## config.mk

```make
export PLATFORM = ihp-sg13g2
export DESIGN_NAME = memory_wait
export DESIGN_NICKNAME = d
export VERILOG_FILES = /design/src/rtl/memory_wait.sv
export SDC_FILE = /design/constraint.sdc
export NUM_CORES = 1
export LEC_CHECK = 0
export ABC_AREA = 0
export ABC_CLOCK_PERIOD_IN_PS = 1800
export BUFFER_PORTS_ARGS = -buffer_cell sg13g2_buf_2
export CORE_UTILIZATION = 30
export DETAILED_ROUTE_END_ITERATION = 10
export SETUP_SLACK_MARGIN = 0.1
export SYNTH_ARGS = -nofsm -noshare
export SYNTH_HDL_FRONTEND = slang
export SYNTH_SLANG_ARGS = --single-unit
```

## constraint.sdc

```tcl
create_clock -name clk_i -period 1.8 [get_ports clk_i]
set_input_delay 0.27 -clock clk_i [delete_from_list [all_inputs] [get_ports clk_i]]
set_output_delay 0.27 -clock clk_i [all_outputs]
set_load 0.05 [all_outputs]
```

## src/rtl/memory_wait.sv

```systemverilog
// memory_wait: single-port synchronous RAM behind a req/ack handshake with a
//   programmable number of wait states, so a core can be run against slow memory.
// Latency: accept at cycle T -> ack pulse at T+1+latency; one access per latency+2 cycles.
// Backpressure: busy_o is high from T+1 through the ack cycle; req_i is ignored (not queued) while busy.
//
// Ports:
//   clk_i    rising-edge clock
//   rst_i    synchronous reset, active high (RAM contents are not cleared)
//   req_i    access request, sampled only while busy_o=0
//   we_i     1 = write, 0 = read, sampled with req_i
//   addr_i   word address, sampled with req_i
//   wdata_i  write data, sampled with req_i
//   wstrb_i  byte-lane write enables (present only with MEM_WSTRB_EN)
//   rdata_o  read data, updated in the ack cycle of a read and held until the next read
//   ack_o    one-cycle completion pulse
//   busy_o   access in progress
//
// Build option: define MEM_WSTRB_EN to add wstrb_i; a write then updates only the
// enabled byte lanes (data_width must be a multiple of 8). Without it every write
// updates the full word.

module memory_wait #(
  parameter int data_width = 8,
  parameter int addr_width = 5,
  parameter int latency    = 3
) (
  input  logic                    clk_i,
  input  logic                    rst_i,
  input  logic                    req_i,
  input  logic                    we_i,
  input  logic [addr_width-1:0]   addr_i,
  input  logic [data_width-1:0]   wdata_i,
`ifdef MEM_WSTRB_EN
  input  logic [data_width/8-1:0] wstrb_i,
`endif
  output logic [data_width-1:0]   rdata_o,
  output logic                    ack_o,
  output logic                    busy_o
);

  localparam int depth = 2 ** addr_width;

  typedef enum logic [1:0] {
    IDLE = 2'd0,
    WAIT = 2'd1,
    ACK  = 2'd2
  } state_t;

  state_t                  state_q;
  logic [3:0]              cnt_q;
  logic                    we_q;
  logic [addr_width-1:0]   addr_q;
  logic [data_width-1:0]   wdata_q;
  logic [data_width-1:0]   rdata_q;
  logic                    ack_q;
  logic                    busy_q;
`ifdef MEM_WSTRB_EN
  logic [data_width/8-1:0] wstrb_q;
  logic [data_width/8-1:0] acc_wstrb_d;
`endif

  logic [data_width-1:0]   mem_q [depth];

  // Access that commits on the coming edge (the edge that enters ACK).
  logic                    enter_ack_d;
  logic                    acc_we_d;
  logic [addr_width-1:0]   acc_addr_d;
  logic [data_width-1:0]   acc_wdata_d;
  logic                    wr_commit_d;

  always_comb begin
    enter_ack_d = 1'b0;
    if (state_q == IDLE) begin
      // Zero wait states: IDLE goes straight to ACK on acceptance.
      enter_ack_d = req_i && (latency == 0);
    end else if (state_q == WAIT) begin
      enter_ack_d = (cnt_q == 4'd1);
    end

    // From IDLE the commit can only be the zero-latency case, which has no
    // captured copy yet, so the live inputs are used; otherwise the captured ones.
    if (state_q == IDLE) begin
      acc_we_d    = we_i;
      acc_addr_d  = addr_i;
      acc_wdata_d = wdata_i;
`ifdef MEM_WSTRB_EN
      acc_wstrb_d = wstrb_i;
`endif
    end else begin
      acc_we_d    = we_q;
      acc_addr_d  = addr_q;
      acc_wdata_d = wdata_q;
`ifdef MEM_WSTRB_EN
      acc_wstrb_d = wstrb_q;
`endif
    end

    // Reset in the same cycle discards the pending write.
    wr_commit_d = enter_ack_d && acc_we_d && !rst_i;
  end

  // Handshake FSM with registered outputs.
  always_ff @(posedge clk_i) begin
    if (rst_i) begin
      state_q <= IDLE;
      cnt_q   <= 4'd0;
      we_q    <= 1'b0;
      addr_q  <= '0;
      wdata_q <= '0;
`ifdef MEM_WSTRB_EN
      wstrb_q <= '0;
`endif
      rdata_q <= '0;
      ack_q   <= 1'b0;
      busy_q  <= 1'b0;
    end else begin
      ack_q <= 1'b0;
      case (state_q)
        IDLE: begin
          if (req_i) begin
            we_q    <= we_i;
            addr_q  <= addr_i;
            wdata_q <= wdata_i;
`ifdef MEM_WSTRB_EN
            wstrb_q <= wstrb_i;
`endif
            cnt_q   <= 4'(latency);
            busy_q  <= 1'b1;
            if (latency == 0) begin
              state_q <= ACK;
              ack_q   <= 1'b1;
            end else begin
              state_q <= WAIT;
            end
          end
        end
        WAIT: begin
          cnt_q <= cnt_q - 4'd1;
          if (cnt_q == 4'd1) begin
            state_q <= ACK;
            ack_q   <= 1'b1;
          end
        end
        ACK: begin
          state_q <= IDLE;
          busy_q  <= 1'b0;
        end
        default: begin
          state_q <= IDLE;
          busy_q  <= 1'b0;
        end
      endcase

      if (enter_ack_d && !acc_we_d) begin
        rdata_q <= mem_q[acc_addr_d];
      end
    end
  end

  // RAM array: no reset, written only on the edge entering ACK.
  always_ff @(posedge clk_i) begin
    if (wr_commit_d) begin
`ifdef MEM_WSTRB_EN
      for (int i = 0; i < data_width / 8; i++) begin
        if (acc_wstrb_d[i]) begin
          mem_q[acc_addr_d][8*i +: 8] <= acc_wdata_d[8*i +: 8];
        end
      end
`else
      mem_q[acc_addr_d] <= acc_wdata_d;
`endif
    end
  end

  assign rdata_o = rdata_q;
  assign ack_o   = ack_q;
  assign busy_o  = busy_q;

endmodule
```

* Word-level counts from Yosys, hierarchy flattened *
Memories as Yosys holds them, arrays and structs flattened. A register that Yosys moved wholly into a read port is not among the register bits.
Cells that the tools add are included.

word-level totals
  ROM bits = 0
  latch bits = 0
  memories = 1
  logic and storage cells = 41
  flip-flop bits (word level) = 22
  RAM bits = 256
  output and inout port bits = 10

memories
  memory  depth  width  rd ports  clocked after Yosys merged registers in  write ports  RTL line  text
  mem_q   32     8      1         1                                        1            62        logic [data_width-1:0] mem_q [depth];

operators by class
  reduce and logical (&&, ||, !) cells = 12
  mux-type cells = 15
  magnitude comparators = 0
  bitwise operators = 1
  shift operators = 0
  divide/modulo/power cells = 0
  eq/ne operators = 4
  multiply operators = 0
  add/sub/neg operators = 1

operator list
  operator                                                                  count
  8-bit 2-to-1 mux                                                          1
  4-bit one-hot mux with 2 select lines                                     1
  2-bit AND reduction                                                       4
  1-bit 2-to-1 mux                                                          7
  5-bit 2-to-1 mux                                                          1
  4-bit by 1-bit equality test with 1-bit output (second input constant)    1
  2-bit 2-to-1 mux                                                          2
  4-bit 2-to-1 mux                                                          1
  2-bit one-hot mux with 2 select lines                                     1
  4-bit by 1-bit subtractor with 4-bit output (second input constant)       1
  1-bit logical AND                                                         3
  2-bit by 1-bit equality test with 1-bit output (second input constant)    1
  1-bit zero test                                                           2
  2-bit zero test                                                           1
  2-bit by 1-bit inequality test with 1-bit output (second input constant)  1
  2-bit inequality test (second input constant)                             1
  1-bit one-hot mux with 2 select lines                                     1
  2-bit nonzero test                                                        1
  2-bit OR reduction                                                        1
  1-bit inverter                                                            1

* Logic depth before layout (Yosys ltp) *
Gate-level depths: netlist of the first run.

  depth in word-level cells = 7
  mapped depth = 10

* Worst setup path before layout of the first run *
Ideal clock, no wire load.

  path type = register to register
  from = reg state_q[0]
  to = reg rdata_q[0] (netlist: rdata_o[0]) (read register of mem_q)
  setup slack = 0.395 ns
  library setup time = 0.135 ns
  data arrival time = 1.270 ns
  stages on the path, launching flop included = 11
  path through = dfrbpq_1 nor2_2 buf_8 mux2_1 buf_4 buf_2 a22oi_1 a21oi_1 or4_1 nor3_1 a221oi_1

on the way
  cells in the longest elaborated chain, start to end = 4

ends and longest elaborated chain
  item                                                                               RTL line    text
  start: declaration                                                                 49          state_t state_q;
  start signal: assignment                                                           105         state_q <= IDLE;
  start signal: assignment                                                           130         state_q <= ACK;
  start signal: assignment                                                           133         state_q <= WAIT;
  2-bit by 1-bit equality test with 1-bit output or 2-bit zero test (tied branches)  76, 73, 82
  1-bit 2-to-1 mux, on equally long branches                                         76, 82
  1-bit 2-to-1 mux or 1-bit zero test (tied branches)                                73, 154
  1-bit logical AND                                                                  154         if (enter_ack_d && !acc_we_d) begin
  end: declaration                                                                   54          logic [data_width-1:0] rdata_q;

Several ways; a longest one is shown, not always the timed one.
A chain may end at the register's enable or synchronous reset.

* Worst setup path in the final report of the first run *
  from = reg state_q[1]
  to = mem mem_q[30][3]

on the way
  cells in the longest elaborated chain, start to end = 7

ends and longest elaborated chain
  item                                            RTL line  text
  2-bit by 1-bit equality test with 1-bit output  76        end else if (state_q == WAIT) begin
  1-bit 2-to-1 mux                                76
  1-bit 2-to-1 mux                                73        if (state_q == IDLE) begin
  1-bit logical AND (2 in series)                 99        wr_commit_d = enter_ack_d && acc_we_d && !rst_i;
  1-bit 2-to-1 mux                                162       if (wr_commit_d) begin
  1-bit 2-to-1 mux (implied by the code)          170       mem_q[acc_addr_d] <= acc_wdata_d;
  end: declaration                                62

Several ways; a longest one is shown, not always the timed one.

==> impl_metrics.csv, run 1 <==
group,metric,value,unit
drt,routedWlPerCell,31.5,um
global_route,grt_usage,0.0611,
sta,skew,0.00495,ns
final_layout,final_area,30300,sq um
placement,gp_congestion,0.471,
final_layout,mostFrequentLayoutCells,"tiehi (286), dfrbpq_1 (285), mux2_1 (263), a22oi_1 (128), buf_1 (86)",
critical_path,rr_startpoint,"state_q[1]$_SDFFE_PP0P_",
synth,synth_top_cell_by_area,"dfrbpq_1",
cts,cts-root-buf,"buf_16",
cts,cts_hold_buffers,0,
power,p_per_area,518,nW/um^2
sta,setup_slack,0.0964,ns
drt,vias_per_cell,5.95,
synth,avgSynthCellArea,23.0,sq um
hold_path,min_path_type,"in -> reg",
synth,yosysSeqAreaShare,0.578,
cts,clock_latency,0.26,ns
power,p_switching,0.00255,W
power,power_frac_seq,0.564,
cts,cts_tree,"built",
final_layout,layout_commonest_cell,"tiehi",
critical_path,startpoint,"state_q[1]$_SDFFE_PP0P_",
synth,netlist.area_leader.share,0.578,
critical_path,rr_endpoint,"mem_q[30][3]$_DFFE_PP_",
sta,drv_fanout,0,
cts,clk_pin_slew,0.02,ns
critical_path,crit_fanout,7,
floorplan,die_area,102000,sq um
floorplan,tap_cells,0,
floorplan,placementRows,74,
global_route,grt_max_degree,9,
synth,yosys_warnings,1,
drt,ant_nets,0,
drt,wl_metal3,21900,um
synth,synthCells,1055,
floorplan,initial_utilization,0.305,
sta,finalSetupViolCount,0,
power,p_comb_frac,0.062,
critical_path,worstSetupPathType,"reg -> reg",
placement,placed_area,26500,sq um
global_route,grt_pass1_wl,71800,um
drt,routed_wirelength,47600,um
sta,maxSlewViolCount,0,
power,ir_worst_vdd,0.00486,V
critical_path,start_kind,"register",
sta,relSlewSlack,0.870,
synth,synthTopCellsByArea,"dfrbpq_1 (58%), mux2_1 (21%), a22oi_1 (5.7%)",
sta,timing.fmax,0.587,GHz
critical_path,crit_required,1.94,ns
power,p_sw_frac,0.162,
floorplan,die_y,319,um
cts,cts_made_buffers,45,
sta,finalHoldViolCount,0,
placement,dp_hpwl,34200,um
job,maxCapViolations,0,
critical_path,cp.arrival,1.84,ns
synth,yosys_register_bits,286,
final_layout,diodes,0,
power,pwr-share-clk,0.374,
final_layout,nets,1525,
placement,place_ws,-0.211,ns
sta,period_share,0.946,
power,p_leak,3290,nW
final_layout,area_growth,25.0,%
sta,hold_slack,0.190,ns
floorplan,core-area,79400,sq um
drt,drt_first_iter_violations,410,
cts,cts_max_level,3,
final_layout,drive_gt1_frac,0.189,
critical_path,end_kind,"register",
sta,rsz0062_at_grt,"yes",
placement,port_buffers,26,
drt,dr.pass1.iters,4,
drt,via_count,8992,
critical_path,regToRegSetupSlack,0.1,ns
cts,cts.sinks,286,
drt,routed-wl-metal4,1360,um
synth,synthFlopType,"dfrbpq_1",
critical_path,setup.worst_path.end,"mem_q[30][3]$_DFFE_PP_",
power,p_int,0.0131,W
sta,final.min_clock_period,1.70,ns
final_layout,fin_util,0.382,
floorplan,pin_count,27,
synth,synth_cell_types,28,
drt,drcViolationCount,0,
floorplan,die-width,319,um
synth,syn_area,24200,sq um
critical_path,rr_worst_depth,14,
sta,max_slew.worst_pin.slew,0.325,ns
global_route,grt_pass1_vias,9666,
global_route,antenna_found_initial,0,
outcome,status,"finished clean",
global_route,overflow,0,
cts,clock_path_buffers,3,
drt,wl_metal2,24300,um
-- timing repair --
action,4_1_cts,5_1_grt
cloned,0,0
setup buffers,55,16
endpoints found under the setup margin,264,264
resized for setup,30,68
pin swaps,17,47
-- power groups by stage --
stage	Sequential (W)	Clock, W	Combinational [W]
floorplan	0.00891	0	0.000487
detailed placement	0.00891	0	0.000879
finish	0.00885	0.00587	0.000977
CTS	0.00884	0.00593	0.000910
global route	0.00885	0.00614	0.00107
global placement	0.00891	0	0.000868
-- kinds of logic (layout without fill, tap and decap cells) --
group	Yosys count	in the layout	share of synthesized area
buffers and inverters	130	301	0.0662
multiplexers	275	275	0.206
flip-flops	286	286	0.578
AO/OA/AOI/OAI	221	221	0.0939
AND/OR/NAND/NOR	142	142	0.0553
other	1	286	0.000300
-- critical path: stages (launching register included) --
cell and delay (ns):
dfrbpq_2 0.19, nor2_2 0.14, mux2_2 0.19, buf_8 0.10, buf_1 0.07, buf_1 0.06
buf_1 0.07, buf_1 0.07, buf_1 0.06, buf_1 0.06, nor2b_2 0.14, buf_8 0.11
nand2_2 0.08, buf_8 0.11, mux2_1 0.13
-- registers in the layout (all words and copies together) (netlist names) --
| register | count |
|---|---|
| rdata_o | 8 |
| addr_q | 5 |
| we_q | 1 |
| state_q | 2 |
| ack_o | 1 |
| busy_o | 1 |
| wdata_q | 8 |
| cnt_q | 4 |
| mem_q | 256 |
-- metrics by stage --
step	std cells	TNS (ns)	total power, W
6_report	1511	0	0.0157
5_1_grt	1511	0	0.0161
4_1_cts	1495	0	0.0157
3_5_place_dp	1390	-13.45	0.00979
3_3_place_gp	1388	-0.429	0.00978
2_1_floorplan	1340	0	0.00940
-- how the worst min path moves through the flow --
stage / start / end / slack (ns) / cells past startpoint
after floorplan: we_q$_SDFFE_PP0P_ / we_q$_SDFFE_PP0P_ / 0.28 / 2
after global placement: wdata_q[0]$_SDFFE_PP0P_ / wdata_q[0]$_SDFFE_PP0P_ / 0.28 / 2
after detailed placement: wdata_q[1]$_SDFFE_PP0P_ / wdata_q[1]$_SDFFE_PP0P_ / 0.29 / 2
after CTS: wdata_i[5] / wdata_q[5]$_SDFFE_PP0P_ / 0.16 / 3
after global routing: wdata_i[7] / wdata_q[7]$_SDFFE_PP0P_ / 0.17 / 3
final: wdata_i[5] / wdata_q[5]$_SDFFE_PP0P_ / 0.19 / 3
-- layout make-up --
class	instances	area [sq um]
clock buffers	49	2220
clock inverters	1	7.26
fillers	4742	49100
inverters	14	78.0
multi-input cells	638	8810
flip-flops and latches	286	14000
tie cells	286	2080
repair buffers	237	3080
-- synthesized netlist by cell type, types with 8 or more instances --
cell type / n
dfrbpq_1: 286
mux2_1: 274
a22oi_1: 128
a21oi_1: 83
buf_1: 53
nand2_1: 39
buf_8: 37
nand2_2: 28
buf_2: 20
nor3_1: 19
inv_1: 13
and2_1: 10
nor2_1: 10
nor2b_1: 10
a221oi_1: 8
or4_1: 8
-- per-layer routing --
metal | up-vias | part of all wire | GRT usage
Metal5 | - | 0 | 0
Metal4 | 0 | 0.029 | 0.00100
Metal3 | 161 | 0.46 | 0.102
Metal2 | 4167 | 0.51 | 0.145
Metal1 | 4664 | - | -
(Power assumes the default switching activity.)
==> run 2: changes to the inputs <==
CORE_UTILIZATION = 52   (was 30)
PLACE_DENSITY = 0.71   (was not set)
==> impl_metrics.csv, run 2 (same netlist as run 1, synthesis figures left out) <==
group,metric,value,unit
cts,cts-root-buf,"buf_8",
sta,max_slew.worst_pin.slew,0.284,ns
floorplan,pin_count,27,
cts,cts.sinks,286,
power,p_per_area,516,nW/um^2
floorplan,initial_utilization,0.531,
final_layout,final_area,29500,sq um
drt,drcViolationCount,0,
floorplan,die_y,251,um
cts,clock_path_buffers,3,
placement,dp_hpwl,33700,um
placement,placed_area,26300,sq um
cts,cts_tree,"built",
critical_path,worstSetupPathType,"reg -> reg",
cts,clk_pin_slew,0.03,ns
hold_path,holdPathStages,2,
sta,maxSlewViolCount,0,
sta,final.min_clock_period,1.63,ns
cts,cts_max_level,3,
cts,cts_made_buffers,45,
critical_path,rr_startpoint,"state_q[1]$_SDFFE_PP0P_",
floorplan,placementRows,56,
final_layout,diodes,0,
placement,port_buffers,26,
global_route,grt_max_degree,9,
power,p_leak,1230,nW
cts,clock_latency,0.31,ns
outcome,status,"finished clean",
critical_path,rr_endpoint,"rdata_o[1]$_SDFFE_PP0P_",
floorplan,die_area,62900,sq um
drt,via_count,8922,
final_layout,n_fill_cell,2065,
global_route,grt_usage,0.0958,
critical_path,path_cells,"nor2_2 -> buf_8 -> mux2_2 -> buf_8 -> buf_1 -> buf_4 -> a22oi_1 -> a21oi_1 -> or4_1 -> nor3_2 -> a221oi_1",
drt,dr.pass1.iters,4,
floorplan,core-area,45600,sq um
drt,vias_per_cell,6.04,
sta,drv_fanout,0,
floorplan,tap_cells,0,
sta,skew,0.00927,ns
sta,finalHoldViolCount,0,
sta,finalSetupViolCount,0,
drt,drt_first_iter_violations,377,
critical_path,crit_fanout,8,
critical_path,cp_slowest_cell,"or4_1",
critical_path,cp.arrival,1.80,ns
job,maxCapViolations,0,
critical_path,start_kind,"register",
hold_path,min_from,"rst_i",
final_layout,layout_commonest_cell,"tiehi",
placement,gp_congestion,0.475,
critical_path,crit_required,1.97,ns
final_layout,top_register,"mem_q",
sta,hold_slack,0.0950,ns
sta,rsz0062_at_grt,"yes",
global_route,overflow,0,
final_layout,largest_reg_flops,256,
final_layout,nets,1490,
global_route,grt_pass1_wl,68800,um
sta,timing.fmax,0.614,GHz
sta,setup_slack,0.172,ns
critical_path,rr_worst_depth,11,
hold_path,min_to,"state_q[0]$_SDFFE_PP0P_",
critical_path,cpMostUsedCell,"buf_8",
hold_path,min_path_type,"in -> reg",
drt,routedWlPerCell,31.2,um
power,ir_worst_vdd,0.00617,V
cts,cts_hold_buffers,0,
critical_path,max_stage_delay,0.28,ns
sta,period_share,0.904,
sta,relSlewSlack,0.887,
drt,routed_wirelength,46000,um
final_layout,area_growth,21.7,%
final_layout,mostFrequentLayoutCells,"tiehi (286), dfrbpq_1 (284), mux2_1 (269), a22oi_1 (128), buf_1 (93)",
final_layout,drive_gt1_frac,0.154,
placement,place_ws,-0.112,ns
sta,tns,0,ns
global_route,antenna_found_initial,0,
global_route,grt_pass1_vias,9431,
drt,ant_nets,0,
critical_path,end_kind,"register",
floorplan,die-width,251,um
critical_path,regToRegSetupSlack,0.17,ns
## run 2: changes by cell type in the layout (fill, tap and decap cells not counted), moves of 4 or more
cell | before | now
nor3_1 | 10 | 14
buf_8 | 59 | 64
buf_4 | 29 | 13
a21oi_1 | 65 | 72
buf_1 | 86 | 93
nor3_2 | 9 | 5
mux2_1 | 263 | 269
buf_16 | 51 | 41
mux2_2 | 12 | 6
a21oi_2 | 18 | 11
buf_2 | 61 | 40
## run 2: worst max path at each step
| stage | startpoint | end | slack (ns) |
|---|---|---|---|
| after floorplan | state_q[0]$_SDFFE_PP0P_ | rdata_o[0]$_SDFFE_PP0P_ | 0.39 |
| after detailed placement | state_q[1]$_SDFFE_PP0P_ | rdata_o[5]$_SDFFE_PP0P_ | -0.11 |
| after CTS | state_q[1]$_SDFFE_PP0P_ | rdata_o[1]$_SDFFE_PP0P_ | 0.11 |
| final | state_q[1]$_SDFFE_PP0P_ | rdata_o[1]$_SDFFE_PP0P_ | 0.17 |
| after global placement | state_q[1]$_SDFFE_PP0P_ | rdata_o[5]$_SDFFE_PP0P_ | -0.05 |
| after global routing | state_q[0]$_SDFFE_PP0P_ | rdata_o[1]$_SDFFE_PP0P_ | 0.07 |
## run 2: repair_timing
action,in CTS,in global routing
setup endpoints to repair,69,264
setup buffers,4,44
hold endpoints to repair,0,0
pin swaps,1,29
resized for setup,11,35
## run 2: through the flow
step           instances  power (W)   util
6_report            1476     0.0152  0.647
3_5_place_dp        1378    0.00976  0.578
3_3_place_gp        1378    0.00974  0.578
4_1_cts             1432     0.0152  0.624
2_1_floorplan       1340    0.00940      -
5_1_grt             1476     0.0156  0.647
## run 2: layout make-up
class / count / area (sq um) / share of cell area
Sequential cell: 286 / 14000 / 0.475
Multi-Input combinational cell: 638 / 8730 / 0.296
Timing Repair Buffer: 202 / 2570 / 0.0871
Tie cell: 286 / 2080 / 0.0704
Clock buffer: 49 / 2030 / 0.0687
Inverter: 14 / 78.0 / 0.00264
Clock inverter: 1 / 7.26 / 0.000246
## run 2: critical path, delay by kind of cell, from the launching register on
kind | cells | cell delay (ns)
AO/OA/AOI/OAI | 3 | 0.24
buffers and inverters | 4 | 0.36
flip-flops | 1 | 0.18
multiplexers | 1 | 0.22
AND/OR/NAND/NOR | 3 | 0.47
## run 2: power breakdown
part	internal (W)	switching, W
sequential	0.00879	0.0000515
clock	0.00359	0.00187
combinational	0.000345	0.000572
total	0.0127	0.00249
## run 2: layer usage
| metal | routed length [um] | track usage |
|---|---|---|
| Metal3 | 21300 | 0.163 |
| Metal5 | 0 | 0 |
| Metal2 | 23700 | 0.225 |
| Metal4 | 977 | 0.000619 |
